File: src/rtl/sdram_arb_pkg.sv
// Shared types and constants for the SDRAM write arbiter.
package sdram_arb_pkg;

   localparam int unsigned DATA_W   = 128;
   localparam int unsigned BE_W     = 16;
   localparam int unsigned NUM_RQ   = 2;
   localparam int unsigned RQ_IDX_W = 1;

   typedef enum logic {
      IDLE  = 1'b0,
      BURST = 1'b1
   } state_t;

   // One-hot grant vector to requester index.
   function automatic logic [RQ_IDX_W-1:0] oh2idx(input logic [NUM_RQ-1:0] oh);
      logic [RQ_IDX_W-1:0] idx;
      idx = '0;
      for (int unsigned i = 0; i < NUM_RQ; i++) begin
         if (oh[i]) idx = RQ_IDX_W'(i);
      end
      return idx;
   endfunction

endpackage

File: src/rtl/sdram_arb_rr_sel.sv
// Round-robin selector: search starts just after the last-granted requester.
module sdram_arb_rr_sel
   import sdram_arb_pkg::*;
(
   input  logic [NUM_RQ-1:0]   req,
   input  logic [RQ_IDX_W-1:0] last_gnt,
   output logic [NUM_RQ-1:0]   gnt
);

   logic                found;
   logic [RQ_IDX_W-1:0] pos;

   always_comb begin
      gnt   = '0;
      found = 1'b0;
      pos   = '0;
      for (int unsigned i = 1; i <= NUM_RQ; i++) begin
         pos = RQ_IDX_W'((32'(last_gnt) + i) % NUM_RQ);
         if (!found && req[pos]) begin
            gnt[pos] = 1'b1;
            found    = 1'b1;
         end
      end
   end

endmodule

File: src/rtl/sdram_wr_arb.sv
// Two-requester round-robin burst write arbiter driving an Avalon-MM SDRAM write port.
// Optional per-requester accepted-beat counters under `define SDRAM_WR_ARB_STATS_EN.
module sdram_wr_arb
   import sdram_arb_pkg::*;
#(
   parameter int unsigned ADDR_W  = 28,
   parameter int unsigned BURST_W = 8
) (
   input  logic               clk_i,
   input  logic               rst_n_i,

   input  logic [ADDR_W-1:0]  rq0_address_i,
   input  logic [BURST_W-1:0] rq0_burstcount_i,
   input  logic [DATA_W-1:0]  rq0_writedata_i,
   input  logic [BE_W-1:0]    rq0_byteenable_i,
   input  logic               rq0_write_i,
   output logic               rq0_waitrequest_o,

   input  logic [ADDR_W-1:0]  rq1_address_i,
   input  logic [BURST_W-1:0] rq1_burstcount_i,
   input  logic [DATA_W-1:0]  rq1_writedata_i,
   input  logic [BE_W-1:0]    rq1_byteenable_i,
   input  logic               rq1_write_i,
   output logic               rq1_waitrequest_o,

   output logic [ADDR_W-1:0]  sdram_address_o,
   output logic [BURST_W-1:0] sdram_burstcount_o,
   output logic [DATA_W-1:0]  sdram_writedata_o,
   output logic [BE_W-1:0]    sdram_byteenable_o,
   output logic               sdram_write_o,
   input  logic               sdram_waitrequest_i,

`ifdef SDRAM_WR_ARB_STATS_EN
   input  logic               stats_clr_i,
   output logic [31:0]        rq0_beat_cnt_o,
   output logic [31:0]        rq1_beat_cnt_o,
`endif

   output logic               busy_o
);

   state_t              state;
   logic [RQ_IDX_W-1:0] gnt_idx;
   logic [RQ_IDX_W-1:0] last_gnt;
   logic [RQ_IDX_W-1:0] sel_idx;
   logic [NUM_RQ-1:0]   req;
   logic [NUM_RQ-1:0]   sel;
   logic [BURST_W-1:0]  beat_cnt;
   logic [BURST_W-1:0]  bc_q;
   logic [ADDR_W-1:0]   addr_q;
   logic [BURST_W-1:0]  entry_bc;
   logic [ADDR_W-1:0]   entry_addr;
   logic                accept;

   assign req = {rq1_write_i, rq0_write_i};

   sdram_arb_rr_sel u_rr_sel (
      .req      (req),
      .last_gnt (last_gnt),
      .gnt      (sel)
   );

   assign sel_idx = oh2idx(sel);

   // Burst parameters of the winner; a zero burstcount means one beat.
   always_comb begin
      entry_addr = rq0_address_i;
      entry_bc   = rq0_burstcount_i;
      if (sel_idx == RQ_IDX_W'(1)) begin
         entry_addr = rq1_address_i;
         entry_bc   = rq1_burstcount_i;
      end
      if (entry_bc == '0) entry_bc = BURST_W'(1);
   end

   assign accept = sdram_write_o && !sdram_waitrequest_i;

   // Grant FSM: grant is held until the last beat is accepted.
   always_ff @(posedge clk_i or negedge rst_n_i) begin
      if (!rst_n_i) begin
         state    <= IDLE;
         gnt_idx  <= '0;
         last_gnt <= RQ_IDX_W'(1);
         beat_cnt <= '0;
         addr_q   <= '0;
         bc_q     <= '0;
      end else begin
         unique case (state)
            IDLE: begin
               if (|req) begin
                  state    <= BURST;
                  gnt_idx  <= sel_idx;
                  beat_cnt <= entry_bc;
                  addr_q   <= entry_addr;
                  bc_q     <= entry_bc;
               end
            end
            BURST: begin
               if (accept) begin
                  if (beat_cnt == BURST_W'(1)) begin
                     state    <= IDLE;
                     last_gnt <= gnt_idx;
                     beat_cnt <= '0;
                  end else begin
                     beat_cnt <= beat_cnt - BURST_W'(1);
                  end
               end
            end
            default: state <= IDLE;
         endcase
      end
   end

   // Data path follows the granted requester combinationally while in BURST.
   always_comb begin
      sdram_write_o      = 1'b0;
      sdram_writedata_o  = '0;
      sdram_byteenable_o = '0;
      rq0_waitrequest_o  = 1'b1;
      rq1_waitrequest_o  = 1'b1;
      if (state == BURST) begin
         if (gnt_idx == RQ_IDX_W'(0)) begin
            sdram_write_o      = rq0_write_i;
            sdram_writedata_o  = rq0_writedata_i;
            sdram_byteenable_o = rq0_byteenable_i;
            rq0_waitrequest_o  = sdram_waitrequest_i;
         end else begin
            sdram_write_o      = rq1_write_i;
            sdram_writedata_o  = rq1_writedata_i;
            sdram_byteenable_o = rq1_byteenable_i;
            rq1_waitrequest_o  = sdram_waitrequest_i;
         end
      end
   end

   assign sdram_address_o    = addr_q;
   assign sdram_burstcount_o = bc_q;
   assign busy_o             = (state == BURST);

`ifdef SDRAM_WR_ARB_STATS_EN
   // Accepted-beat counters; clear has priority over a same-cycle beat.
   always_ff @(posedge clk_i or negedge rst_n_i) begin
      if (!rst_n_i) begin
         rq0_beat_cnt_o <= '0;
         rq1_beat_cnt_o <= '0;
      end else if (stats_clr_i) begin
         rq0_beat_cnt_o <= '0;
         rq1_beat_cnt_o <= '0;
      end else if (accept) begin
         if (gnt_idx == RQ_IDX_W'(0)) rq0_beat_cnt_o <= rq0_beat_cnt_o + 32'd1;
         else                         rq1_beat_cnt_o <= rq1_beat_cnt_o + 32'd1;
      end
   end
`endif

endmodule

File: config.mk
export PLATFORM = ihp-sg13g2
export DESIGN_NAME = sdram_wr_arb
export DESIGN_NICKNAME = d
export VERILOG_FILES = /design/src/rtl/sdram_arb_pkg.sv /design/src/rtl/sdram_arb_rr_sel.sv /design/src/rtl/sdram_wr_arb.sv
export SDC_FILE = /design/constraint.sdc
export NUM_CORES = 1
export LEC_CHECK = 0
export BUFFER_PORTS_ARGS = -buffer_cell sg13g2_buf_1
export CORE_MARGIN = 20
export CORE_UTILIZATION = 35
export DETAILED_ROUTE_END_ITERATION = 7
export GPL_ROUTABILITY_DRIVEN = 1
export GPL_TIMING_DRIVEN = 0
export PLACE_DENSITY = 0.79
export SKIP_CTS_REPAIR_TIMING = 1
export SLEW_MARGIN = 40
export SYNTH_ARGS = -nofsm -noshare
export SYNTH_HDL_FRONTEND = slang
export SYNTH_SLANG_ARGS = --single-unit
File: constraint.sdc
create_clock -name clk_i -period 1.05 [get_ports clk_i]
set_clock_uncertainty 0.1 [all_clocks]
set_input_delay 0.21 -clock clk_i [delete_from_list [all_inputs] [get_ports clk_i]]
set_output_delay 0.21 -clock clk_i [all_outputs]
set_load 0.02 [all_outputs]
# Word level (Yosys, flattened, before mapping)
# Index checks and enable logic that the tools add are counted.
dict set report word_totals {
  regBits 47
  out_inout_bits 184
}
dict set report classes {
  mux 33
  eq_ne 3
  add_sub_neg 3
  n_reduce_logical 11
  bitwise 2
  magnitude_cmp 4
}
# operator count
set ops {}
lappend ops {{128-bit two-way mux} 2}
lappend ops {{8-bit two-way mux} 5}
lappend ops {{16-bit two-way mux} 2}
lappend ops {{28-bit two-way mux} 1}
lappend ops {{1-bit two-way mux} 17}
lappend ops {{8-bit case mux with 2 select lines} 1}
lappend ops {{8-bit by 1-bit equality test with 1-bit output (second input constant)} 1}
lappend ops {{8-bit logical NOT} 1}
lappend ops {{8-bit by 1-bit subtractor with 8-bit output (second input constant)} 1}
lappend ops {{1-bit logical AND} 4}
lappend ops {{1-bit by 2-bit less-than comparator with 1-bit output (second input constant)} 2}
lappend ops {{2-bit two-way mux} 2}
lappend ops {{2-bit AND reduction} 2}
lappend ops {{3-bit AND reduction} 1}
lappend ops {{1-bit adder (second input constant)} 2}
lappend ops {{1-bit demux with 1-bit select} 2}
lappend ops {{1-bit greater-or-equal comparator (second input constant)} 2}
lappend ops {{1-bit logical NOT} 2}
lappend ops {{2-bit by 1-bit != test with 1-bit output (second input constant)} 1}
lappend ops {{2-bit != test (second input constant)} 1}
lappend ops {{2-bit OR} 1}
lappend ops {{1-bit case mux with 2 select lines} 1}
lappend ops {{2-bit OR reduction} 1}
lappend ops {{1-bit inverter} 1}

# Logic depth before layout (Yosys ltp)
# Gate-level depths: netlist (run 1).
dict set report logic_depth {
  depth_word 14
  mapped_depth 7
  depth_no_buf 5
}

# Modules after synthesis
# Synthesis (run 1) repeated with hierarchy kept, for this count alone.
dict set report hier_totals {
  cells_unflattened 762
  area_unflattened_um2 8598.3
}
# mod seq_area_each_um2 instances area_each_um2 cells_per_inst
set modules_own_cells {}
lappend modules_own_cells {sdram_wr_arb 2302.5 1 8565.6 758}
lappend modules_own_cells {sdram_arb_rr_sel 0.0 1 32.7 4}

# Least setup slack after synthesis (run 1)
# Ideal clock, no wire load.
dict set report synth_path {
  path_kind {reg2out}
  from {reg gnt_idx}
  to {out sdram_writedata_o[100]}
  path_buffers 4
  path_stages_with_launch 8
  arrival_ns 0.824
  t_required_ns 0.740
  path_slack_ns -0.084
  cell_sequence {dfrbpq_1 -> buf_8 -> inv_2 -> buf_4 -> buf_2 -> buf_2 -> nand2_1 -> a21oi_1}
}
dict set report synth_between {
  elab_chain_cells 2
}
# element line_no
set synth_lines {}
lappend synth_lines {{start, declared} sdram_wr_arb.sv:43} ;# logic [RQ_IDX_W-1:0] gnt_idx;
lappend synth_lines {{start signal, assigned} sdram_wr_arb.sv:92} ;# gnt_idx <= sel_idx;
lappend synth_lines {{128-bit two-way mux} sdram_wr_arb.sv:122} ;# if (gnt_idx == RQ_IDX_W'(0)) begin
lappend synth_lines {{128-bit two-way mux} sdram_wr_arb.sv:121} ;# if (state == BURST) begin
lappend synth_lines {{end, declared} sdram_wr_arb.sv:28} ;# output logic [DATA_W-1:0] sdram_writedata_o,
# No other way between the ends.

# Worst setup path after layout (run 1)
dict set report layout_path {
  from {reg gnt_idx}
  to {out sdram_writedata_o[71]}
}
# Same word-level chain as after synthesis.

==> results of run 1 <==
## metrics by stage
| stage | worst slack (ns) | instance area [µm²] |
|---|---|---|
| floorplan | -0.02550 | 8818 |
| global placement | -0.6057 | 12790 |
| detailed placement | -0.9316 | 13270 |
| CTS | -1.133 | 13530 |
| global route | -0.4799 | 18070 |
| finish | -0.4353 | 18070 |
## cell type report
cell class / instances / area (µm²) / area share [%]
Clock buffer: 15 / 255.8 / 1.416
Timing Repair Buffer: 655 / 7913 / 43.80
Multi-Input combinational cell: 572 / 6035 / 33.40
Inverter: 8 / 103.4 / 0.5725
Sequential cell: 47 / 2306 / 12.76
Buffer: 60 / 1448 / 8.014
Clock inverter: 1 / 5.443 / 0.03013
## how the worst max path moves through the flow
stage / slack [ns] / endpoint / startpoint / cells past startpoint
after floorplan: -0.03 / sdram_byteenable_o[12] / busy_o$_DFF_PN0_ / 5
after global routing: -0.48 / sdram_writedata_o[81] / gnt_idx$_DFFE_PN0P_ / 11
after detailed placement: -0.93 / sdram_writedata_o[125] / gnt_idx$_DFFE_PN0P_ / 11
final: -0.44 / sdram_writedata_o[71] / gnt_idx$_DFFE_PN0P_ / 8
after global placement: -0.61 / gnt_idx$_DFFE_PN0P_ / rst_n_i / 1
after CTS: -1.13 / sdram_writedata_o[125] / gnt_idx$_DFFE_PN0P_ / 11
## metal layers
| metal | share of wire, % | GRT usage (%) | up-vias |
|---|---|---|---|
| Metal5 | 0.69 | 0.5952 | - |
| Metal4 | 9.9 | 1.051 | 14 |
| Metal3 | 42 | 23.63 | 622 |
| Metal2 | 48 | 35.88 | 3989 |
| Metal1 | - | - | 3692 |
## power groups by stage
stage / clock network [µW] / registers (µW) / logic (µW)
4_1_cts: 1170 / 3470 / 4600
2_1_floorplan: 0 / 3720 / 2430
5_1_grt: 1250 / 3550 / 7430
3_3_place_gp: 0 / 3460 / 4390
3_5_place_dp: 0 / 3480 / 4570
6_report: 1170 / 3510 / 7090
## worst max-delay path, cell delays in order (launching register included)
cell      delay, ns
dfrbpq_1       0.19
buf_8          0.09
buf_4          0.11
buf_16         0.09
buf_2          0.09
buf_8          0.09
nand2_1        0.07
a21oi_1        0.12
buf_2          0.15
## logic make-up after synthesis
kind of cell / share of synthesized area (%)
multiplexers: 15.45
AND/OR/NAND/NOR: 29.68
AO/OA/AOI/OAI: 19.15
flip-flops: 27.62
buffers and inverters: 8.096
## Yosys cell counts
cell,count,share of area (%)
buf_8,7,2.0
buf_2,12,1.3
nand3_1,2,0.22
a21oi_2,1,0.17
nor3_1,2,0.22
nor2_1,9,0.78
nor2b_2,1,0.15
a21o_1,1,0.15
o21ai_1,19,2.1
or2_1,2,0.22
a22oi_1,2,0.26
nor4_1,3,0.39
nor4_2,2,0.52
mux2_1,71,15
buf_4,5,0.87
nor2b_1,1,0.11
a221oi_1,1,0.17
nand2_1,294,26
nand3b_1,5,0.76
a21oi_1,150,16
inv_1,5,0.33
buf_1,38,3.3
dfrbpq_1,47,28
or4_1,1,0.17
inv_4,1,0.13
inv_2,2,0.17
and2_1,5,0.54
## registers in the layout, summed over array words and instances, names as in the netlist
register and flops:
sdram_address_o 28, beat_cnt 8, sdram_burstcount_o 8, busy_o 1
gnt_idx 1, last_gnt 1
==> results_dict.tcl, run 1 <==
set metrics [dict create \
    metal3_length_um 21630 \
    die_outline_area_mm2 0.03777 \
    yosys_warnings 1 \
    post_layout_nonfiller_instances 1358 \
    num_antenna_cells 0 \
    tritoncts_num_sinks 47 \
    hold_depth 2 \
    r2r_setup_slack_ns -0.32 \
    grt_overflow_total 0 \
    pwr_per_cell_area_mw_per_mm2 652.1 \
    fmax_ghz 0.6733 \
    power_switching_uw 4178 \
    critical_path_peak_fanout 8 \
    timing_worst_slew_pin_value_ns 0.2718 \
    post-route-drc-count 0 \
    worstHoldPathType "flip-flop to flip-flop" \
    clockRootBuffer "buf_8" \
    count_of_routing_violations_after_the_opening_detailed_route_iteration 697 \
    wirelength_metal2_um 24630 \
    synth.net_count 1054 \
    place_hpwl_um 39550 \
    port-buffer-count 547 \
    totalWireLength_um 51710 \
    total_power_uw 11780 \
    timing_hold_violations_final 0 \
    status "finished with violations" \
    comb_power_share_pct 60.2 \
    cap_violations 0 \
    cts_max_level 3 \
    die_height_um 194.3 \
    die_w_um 194.3 \
    detail-route-antenna-nets 0 \
    grtUsageTotal_pct 14.95 \
    first_global_vias 7199 \
    seq_area_frac_synth_pct 27.62 \
    start_util_pct 35.79 \
    worstHoldEndpoint "sdram_burstcount_o[0]$_DFFE_PN0P_" \
    core-area_mm2 0.02330 \
    dr_wl_metal4_um 5097 \
    timing.max_slew.rel_slack_pct 89.16 \
    rsz_0062_raised_after_global_routing "yes" \
    place_inst 1302 \
    arrival_time_reported_for_the_critical_path_endpoint_ns 1.18 \
    cts_tree "built" \
    cts.reportedPaths.clkPinSlew_ns 0.03 \
    syn_area_per_cell_um2 12.10 \
    final_layout_size_suffix_gt1_share_pct 32.40 \
    drv_fanout 0 \
    drt_pre_antenna_iters 5 \
    layout.filler_cells 919 \
    layout.core_utilization_pct 77.55 \
    num-nets-final 1718 \
    top_level_ports 549 \
    intPower_uw 7602 \
    clock_path_buffers 2 \
    vias_per_cell 6.124 \
    worst_case_reg_to_reg_path_depth 8 \
    post-route-min-period_ns 1.485 \
    holdWs_ns 0.2000 \
    regToRegStartpoint "busy_o$_DFF_PN0_" \
    leakage_uw 0.5638 \
    setup.worst_path.class "flip-flop to primary output" \
    flow.area_growth_from_synthesis_pct 116.7 \
    largest_net_degree_at_the_start_of_global_routing 9 \
    setup_viol_count_final 193 \
    vias 8317 \
    p_seq_share_pct 29.8 \
    leading_cell_types_in_the_layout_fill_and_taps_excluded "buf_1, nand2_1, buf_8" \
    ys_seq_elements 47 \
    tritoncts.num_buffers 9 \
    worst_skew_pair.late_latency_ns 0.17 \
    layout.cells.most_common "buf_1" \
    totalNegativeSetupSlack_ns -57.37 \
    vdd_ir_drop_max_uv 14060 \
    hold_sp "sdram_burstcount_o[0]$_DFFE_PN0P_" \
    layout_worst_path_cycle_share_pct 141.5 \
    timing.final.max_slew_violations 0 \
    timing.rr.end "last_gnt$_DFFE_PN1P_" \
    critical_path.endpoint_type "primary output" \
    netlist_area_mm2 0.008337 \
    worst-endpoint-required_ns 0.74 \
    cell_count_after_synthesis 689 \
    gp_congestion 0.7739 \
    floorplan.rows 40 \
    clock_power_share_pct 10.0 \
    drt-wirelength-per-cell_um 38.08 \
    num_tap_cells 0 \
    post-route-worst-setup-slack_ns -0.4353 \
    timing.critical_path.from_type "flip-flop" \
    global_route_wire_length_before_repair_um 59800 \
    ys_types 27 \
    violations "setup timing" \
    power_switching_share_pct 35.47 \
    grt_antenna_before_repair 0 \
]
Note: power is estimated with default switching activity, not from simulation.
==> run 2, diff against run 1 <==
BUFFER_PORTS_ARGS = unset   (was -buffer_cell sg13g2_buf_1)
CORE_AREA = 20 20 170 173   (was unset)
CORE_MARGIN = unset   (was 20)
CORE_UTILIZATION = unset   (was 35)
CTS_CLUSTER_DIAMETER = 120   (was unset)
DIE_AREA = 0 0 190 193   (was unset)
DONT_BUFFER_PORTS = 1   (was unset)
PLACE_DENSITY = unset   (was 0.79)
==> run 2 against run 1 <==
Compared with the run above: the flow still finishes with violations (setup timing); register-to-register slack improved by 0.09 ns; global-route usage fell by 2.5 points; cell area fell by 29%; sequential power rose by 9.7%; clock power barely moved; count of clock-buffer cells in the layout did not move; largest power group unchanged; die area fell by 2.9%.
==> results_dict.tcl, run 2 (synthesis gave the netlist of run 1 again) <==
set metrics [dict create \
    status "finished with violations" \
    violations "setup timing" \
    post-route-drc-count 0 \
    layout.cells.most_common "nand2_1" \
    start_util_pct 37.76 \
    detail-route-antenna-nets 0 \
    worstHoldPathType "input port to async pin" \
    cap_violations 0 \
    port-buffer-count 0 \
    timing.rr.end "last_gnt$_DFFE_PN1P_" \
    final_layout_size_suffix_gt1_share_pct 43.81 \
    totalNegativeSetupSlack_ns -48.20 \
    drt-wirelength-per-cell_um 50.36 \
    vdd_ir_drop_max_uv 8790 \
    grtUsageTotal_pct 12.44 \
    vias_per_cell 7.354 \
    leakage_uw 0.7330 \
    worst-endpoint-required_ns 0.74 \
    cts.reportedPaths.clkPinSlew_ns 0.03 \
    pwr_per_cell_area_mw_per_mm2 730.4 \
    tritoncts_num_sinks 47 \
    cts_tree "built" \
    cts_max_level 3 \
    count_of_routing_violations_after_the_opening_detailed_route_iteration 395 \
    power_switching_uw 3453 \
    core-area_mm2 0.02208 \
    floorplan.rows 39 \
    p_seq_share_pct 41.0 \
    layout.core_utilization_pct 58.27 \
    power_switching_share_pct 36.75 \
    drt_pre_antenna_iters 5 \
    num-nets-final 1152 \
    die_w_um 190 \
    largest_net_degree_at_the_start_of_global_routing 48 \
    flow.area_growth_from_synthesis_pct 54.30 \
    intPower_uw 5942 \
    setup.worst_path.class "flip-flop to primary output" \
    timing.final.max_slew_violations 0 \
    comb_power_share_pct 46.6 \
    r2r_setup_slack_ns -0.23 \
    top_level_ports 549 \
    post-route-worst-setup-slack_ns -0.3668 \
    regToRegStartpoint "busy_o$_DFF_PN0_" \
    clock_path_buffers 2 \
    post-route-min-period_ns 1.417 \
    clock_power_share_pct 12.4 \
    drv_fanout 0 \
    leading_cell_types_in_the_layout_fill_and_taps_excluded "nand2_1, a21oi_2, mux2_1" \
    worst_case_reg_to_reg_path_depth 8 \
    setup_viol_count_final 193 \
    holdWs_ns 0.03772 \
    timing.max_slew.rel_slack_pct 91.08 \
    clockRootBuffer "buf_8" \
    timing_hold_violations_final 0 \
    arrival_time_reported_for_the_critical_path_endpoint_ns 1.11 \
    rsz_0062_raised_after_global_routing "yes" \
    dr_wl_metal4_um 3903 \
    largest_register_ffs 28 \
    timing_worst_slew_pin_value_ns 0.2237 \
    layout_worst_path_cycle_share_pct 134.9 \
    totalWireLength_um 39880 \
    timing.critical_path.from_type "flip-flop" \
    global_route_wire_length_before_repair_um 48400 \
    first_global_vias 5248 \
    tritoncts.num_buffers 9 \
    grt_antenna_before_repair 0 \
    num_antenna_cells 0 \
    grt_overflow_total 0 \
    die_height_um 193 \
    place_hpwl_um 32780 \
    worst_skew_pair.late_latency_ns 0.17 \
    metal3_length_um 17590 \
    layout.filler_cells 1116 \
    gp_congestion 0.7908 \
    vias 5824 \
    die_outline_area_mm2 0.03667 \
    critical_path.endpoint_type "primary output" \
    fmax_ghz 0.7058 \
    critical_path_peak_fanout 8 \
    wirelength_metal2_um 18290 \
    num_tap_cells 0 \
]
-- run 2: power by group through the flow --
stage | Combinational [µW] | Clock, µW | Sequential (µW)
global placement | 2970 | 0 | 3860
CTS | 3130 | 1170 | 3860
global route | 4600 | 1240 | 3910
floorplan | 2430 | 0 | 3720
detailed placement | 3110 | 0 | 3880
finish | 4380 | 1170 | 3850
-- run 2: through the flow --
step	total power, µW	setup WS [ns]	area [µm²]	instances
final	9396	-0.3668	12860	792
after CTS	8153	-0.9772	9471	759
after floorplan	6149	-0.02550	8818	689
after global placement	6837	-0.2995	8818	689
after detailed placement	6993	-0.7956	9210	743
after global routing	9744	-0.4162	12860	792
-- run 2: worst max path at each step --
stage / start / to / slack, ns
after floorplan: busy_o$_DFF_PN0_ / sdram_byteenable_o[12] / -0.03
after global placement: busy_o$_DFF_PN0_ / sdram_byteenable_o[13] / -0.30
after detailed placement: busy_o$_DFF_PN0_ / sdram_burstcount_o[5]$_DFFE_PN0P_ / -0.80
after CTS: gnt_idx$_DFFE_PN0P_ / sdram_writedata_o[87] / -0.98
after global routing: gnt_idx$_DFFE_PN0P_ / sdram_writedata_o[83] / -0.42
final: gnt_idx$_DFFE_PN0P_ / sdram_writedata_o[101] / -0.37
-- run 2: area by class of cell --
type                    count  area (µm²)  area share (%)
clock buffers              15       255.8           1.989
clock inverters             1       5.443         0.04231
inverters                   8       103.4          0.8040
multi-input cells         572        6378           49.58
plain buffers              59        1450           11.27
repair buffers             90        2364           18.38
flip-flops and latches     47        2308           17.94
-- run 2: worst max-delay path: stages (launching register included) --
cell and delay [ns]:
dfrbpq_2 0.23, inv_4 0.04, buf_8 0.07, buf_16 0.07, buf_16 0.07, buf_16 0.08, buf_8 0.08, buf_16 0.07
nand2_2 0.06, a21oi_2 0.16
-- run 2: layer usage --
layer	share of wire (%)	vias up	global-route usage [%]
Metal5	0.26	-	0.1331
Metal4	9.8	18	1.650
Metal3	44	439	19.66
Metal2	46	2823	29.73
Metal1	-	2544	-
==> run 3, diff against run 2 <==
ABC_AREA = 1   (was unset)
RECOVER_POWER = 100   (was unset)
==> run 3 against run 2 <==
Compared with the run above: the run still ends with setup timing unresolved; register-to-register slack worse by 0.12 ns; via count is 16% higher; sequential share of layout area is 0.84 points lower; non-clock buffer count is 23 higher; setup slack worse by 0.051 ns; clock power hardly changed; total power is 120% higher; highest routed layer unchanged; first-iteration DRC count is 52% higher.
==> results_dict.tcl, run 3 <==
set metrics [dict create \
    place_inst 851 \
    worst-endpoint-required_ns 0.74 \
    tritoncts_num_sinks 47 \
    detail-route-antenna-nets 0 \
    violations "setup timing" \
    layout.filler_cells 1095 \
    grt_antenna_before_repair 0 \
    dr_wl_metal4_um 5276 \
    ys_types 24 \
    pwr_per_cell_area_mw_per_mm2 1533 \
    post-synth-top-count-cell "inv_1" \
    wirelength_metal2_um 19730 \
    max_stage_delay_ns 0.24 \
    cts_tree "built" \
    totalWireLength_um 45150 \
    timing.max_slew.rel_slack_pct 89.52 \
    leakage_uw 0.7006 \
    die_outline_area_mm2 0.03667 \
    arrival_time_reported_for_the_critical_path_endpoint_ns 1.16 \
    synthFlopType "dfrbpq_1" \
    core-area_mm2 0.02208 \
    drv_fanout 0 \
    layout_worst_path_cycle_share_pct 139.8 \
    ys_seq_elements 47 \
    critical-path-top-cell-by-count "buf_16" \
    post-route-worst-setup-slack_ns -0.4179 \
    dp_worst_setup_slack_ns -0.9703 \
    syn_area_per_cell_um2 10.53 \
    yosys.area.top_type "dfrbpq_1" \
    fmax_ghz 0.6812 \
    global_route_wire_length_before_repair_um 54120 \
    vdd_ir_drop_max_uv 13240 \
    cell_count_after_synthesis 787 \
    setup_viol_count_final 194 \
    cts_max_level 3 \
    regArea_mm2 0.002308 \
    final_layout_size_suffix_gt1_share_pct 40.11 \
    flow.area_growth_from_synthesis_pct 62.84 \
    regToRegStartpoint "busy_o$_DFF_PN0_" \
    largest_net_degree_at_the_start_of_global_routing 48 \
    layout.core_utilization_pct 61.14 \
    die_height_um 193 \
    cts.reportedPaths.clkPinSlew_ns 0.03 \
    setup.worst_path.class "flip-flop to primary output" \
    die_w_um 190 \
    path_cells "buf_8 -> buf_16 -> buf_16 -> buf_2 -> buf_16 -> buf_16 -> o21ai_1 -> a21oi_2" \
    floorplan.rows 39 \
    yosys-top-cells-area "dfrbpq_1, a21oi_1, o21ai_1" \
    start_util_pct 37.55 \
    layout.cells.most_common "inv_1" \
    port-buffer-count 0 \
    clockRootBuffer "buf_8" \
    netlist_area_mm2 0.008290 \
    total_power_uw 20700 \
    largest_register_ffs 28 \
    multi_input_area_mm2 0.005305 \
    timing.final.max_slew_violations 0 \
    vias_per_cell 7.429 \
    gp_congestion 0.7730 \
    vias 6760 \
    post-route-drc-count 0 \
    num-nets-final 1270 \
    top_level_ports 549 \
    worstHoldPathType "input port to async pin" \
    place_hpwl_um 36920 \
    num_antenna_cells 0 \
    drt-wirelength-per-cell_um 49.62 \
    timing_worst_slew_pin_value_ns 0.2628 \
    rsz_0062_raised_after_global_routing "yes" \
    timing.critical_path.from_type "flip-flop" \
    status "finished with violations" \
    count_of_routing_violations_after_the_opening_detailed_route_iteration 600 \
    leading_cell_types_in_the_layout_fill_and_taps_excluded "inv_1, a21oi_2, o21ai_1" \
    post_layout_nonfiller_instances 910 \
    timing_hold_violations_final 0 \
    setup.worst_path.start "busy_o$_DFF_PN0_" \
    post-route-min-period_ns 1.468 \
    first_global_vias 5726 \
    grtUsageTotal_pct 14.06 \
    yosys_warnings 1 \
    num_tap_cells 0 \
    tritoncts.num_buffers 9 \
    totalNegativeSetupSlack_ns -59.44 \
    synth_top_cell_area_share_pct 27.78 \
    seq_area_frac_synth_pct 27.78 \
    worst_skew_pair.late_latency_ns 0.17 \
    cap_violations 0 \
    drt_pre_antenna_iters 5 \
    clock_path_buffers 2 \
    critical_path.endpoint_type "primary output" \
    synth.net_count 1152 \
    critical_path_peak_fanout 8 \
    commonest_cells_in_the_netlist "inv_1, a21oi_1, o21ai_1, nand2_1, dfrbpq_1" \
    critical_path.slowest_cell "dfrbpq_2" \
    grt_overflow_total 0 \
    metal3_length_um 19290 \
]
==> run 3: cell count changes in the layout (fill, tap and decap cells not counted), moves of 7 or more <==
cell	delta
a21oi_1	+10
a21oi_2	+25
a22oi_1	+28
buf_1	-7
buf_16	+7
buf_8	+16
inv_1	+189
mux2_1	-69
nand2_1	-193
nand2_2	-41
nand2b_1	+7
nand3_1	+10
nor2_2	+7
o21ai_1	+138
==> run 3: final timing paths <==
| kind | endpoint | slack, ns | depth (start not counted) |
|---|---|---|---|
| min reg2reg | beat_cnt[6]$_DFFE_PN0P_ | 0.19 | 2 |
| min in group clk_i | sdram_address_o[23]$_DFFE_PN0P_ | 0.03 | 2 |
| max in group asynchronous | beat_cnt[5]$_DFFE_PN0P_ | 0.78 | 0 |
| min | sdram_address_o[26]$_DFFE_PN0P_ | 0.03 | 0 |
| max | sdram_writedata_o[42] | -0.42 | 8 |
| max reg2reg | sdram_address_o[5]$_DFFE_PN0P_ | -0.35 | 11 |
==> run 3: layout make-up <==
class	count	area share, %
multi-input combinational	477	39.30
timing repair buffer	109	21.28
sequential	47	17.10
buffer	63	12.26
inverter	198	8.132
clock buffer	15	1.895
clock inverter	1	0.04032
==> run 3: power by group <==
group / switching [µW] / internal (µW)
Combinational: 8310 / 6800
Sequential: 830 / 3610
Clock: 460 / 697
Total: 9590 / 11100
==> run 3: per-layer routing <==
| metal | track usage (%) | vias up | share of wire, % |
|---|---|---|---|
| Metal1 | - | 2839 | - |
| Metal2 | 32.79 | 3270 | 44 |
| Metal3 | 22.17 | 588 | 43 |
| Metal4 | 1.799 | 63 | 12 |
| Metal5 | 0.8843 | - | 1.9 |
==> run 3: stage by stage <==
stage / hold slack (ns) / instance area (µm²)
after floorplan: 0.1655 / 8909
after global placement: 0.1787 / 8909
after detailed placement: 0.1844 / 9373
after CTS: 0.03538 / 9634
after global routing: 0.01845 / 13500
final: 0.03267 / 13500
==> run 3: cell families (layout without fill, tap and decap cells) <==
| logic type | after synthesis | in the layout | share of synthesized area (%) |
|---|---|---|---|
| AO/OA/AOI/OAI | 375 | 375 | 41.97 |
| buffers and inverters | 263 | 386 | 19.94 |
| AND/OR/NAND/NOR | 101 | 101 | 10.09 |
| flip-flops | 47 | 47 | 27.78 |
| multiplexers | 1 | 1 | 0.2189 |
==> run 3: critical path: cells and delay by family, from the launching register on <==
family	cells	cell delay [ns]
flops	1	0.24
buf+inv	6	0.48
compound gates	2	0.26
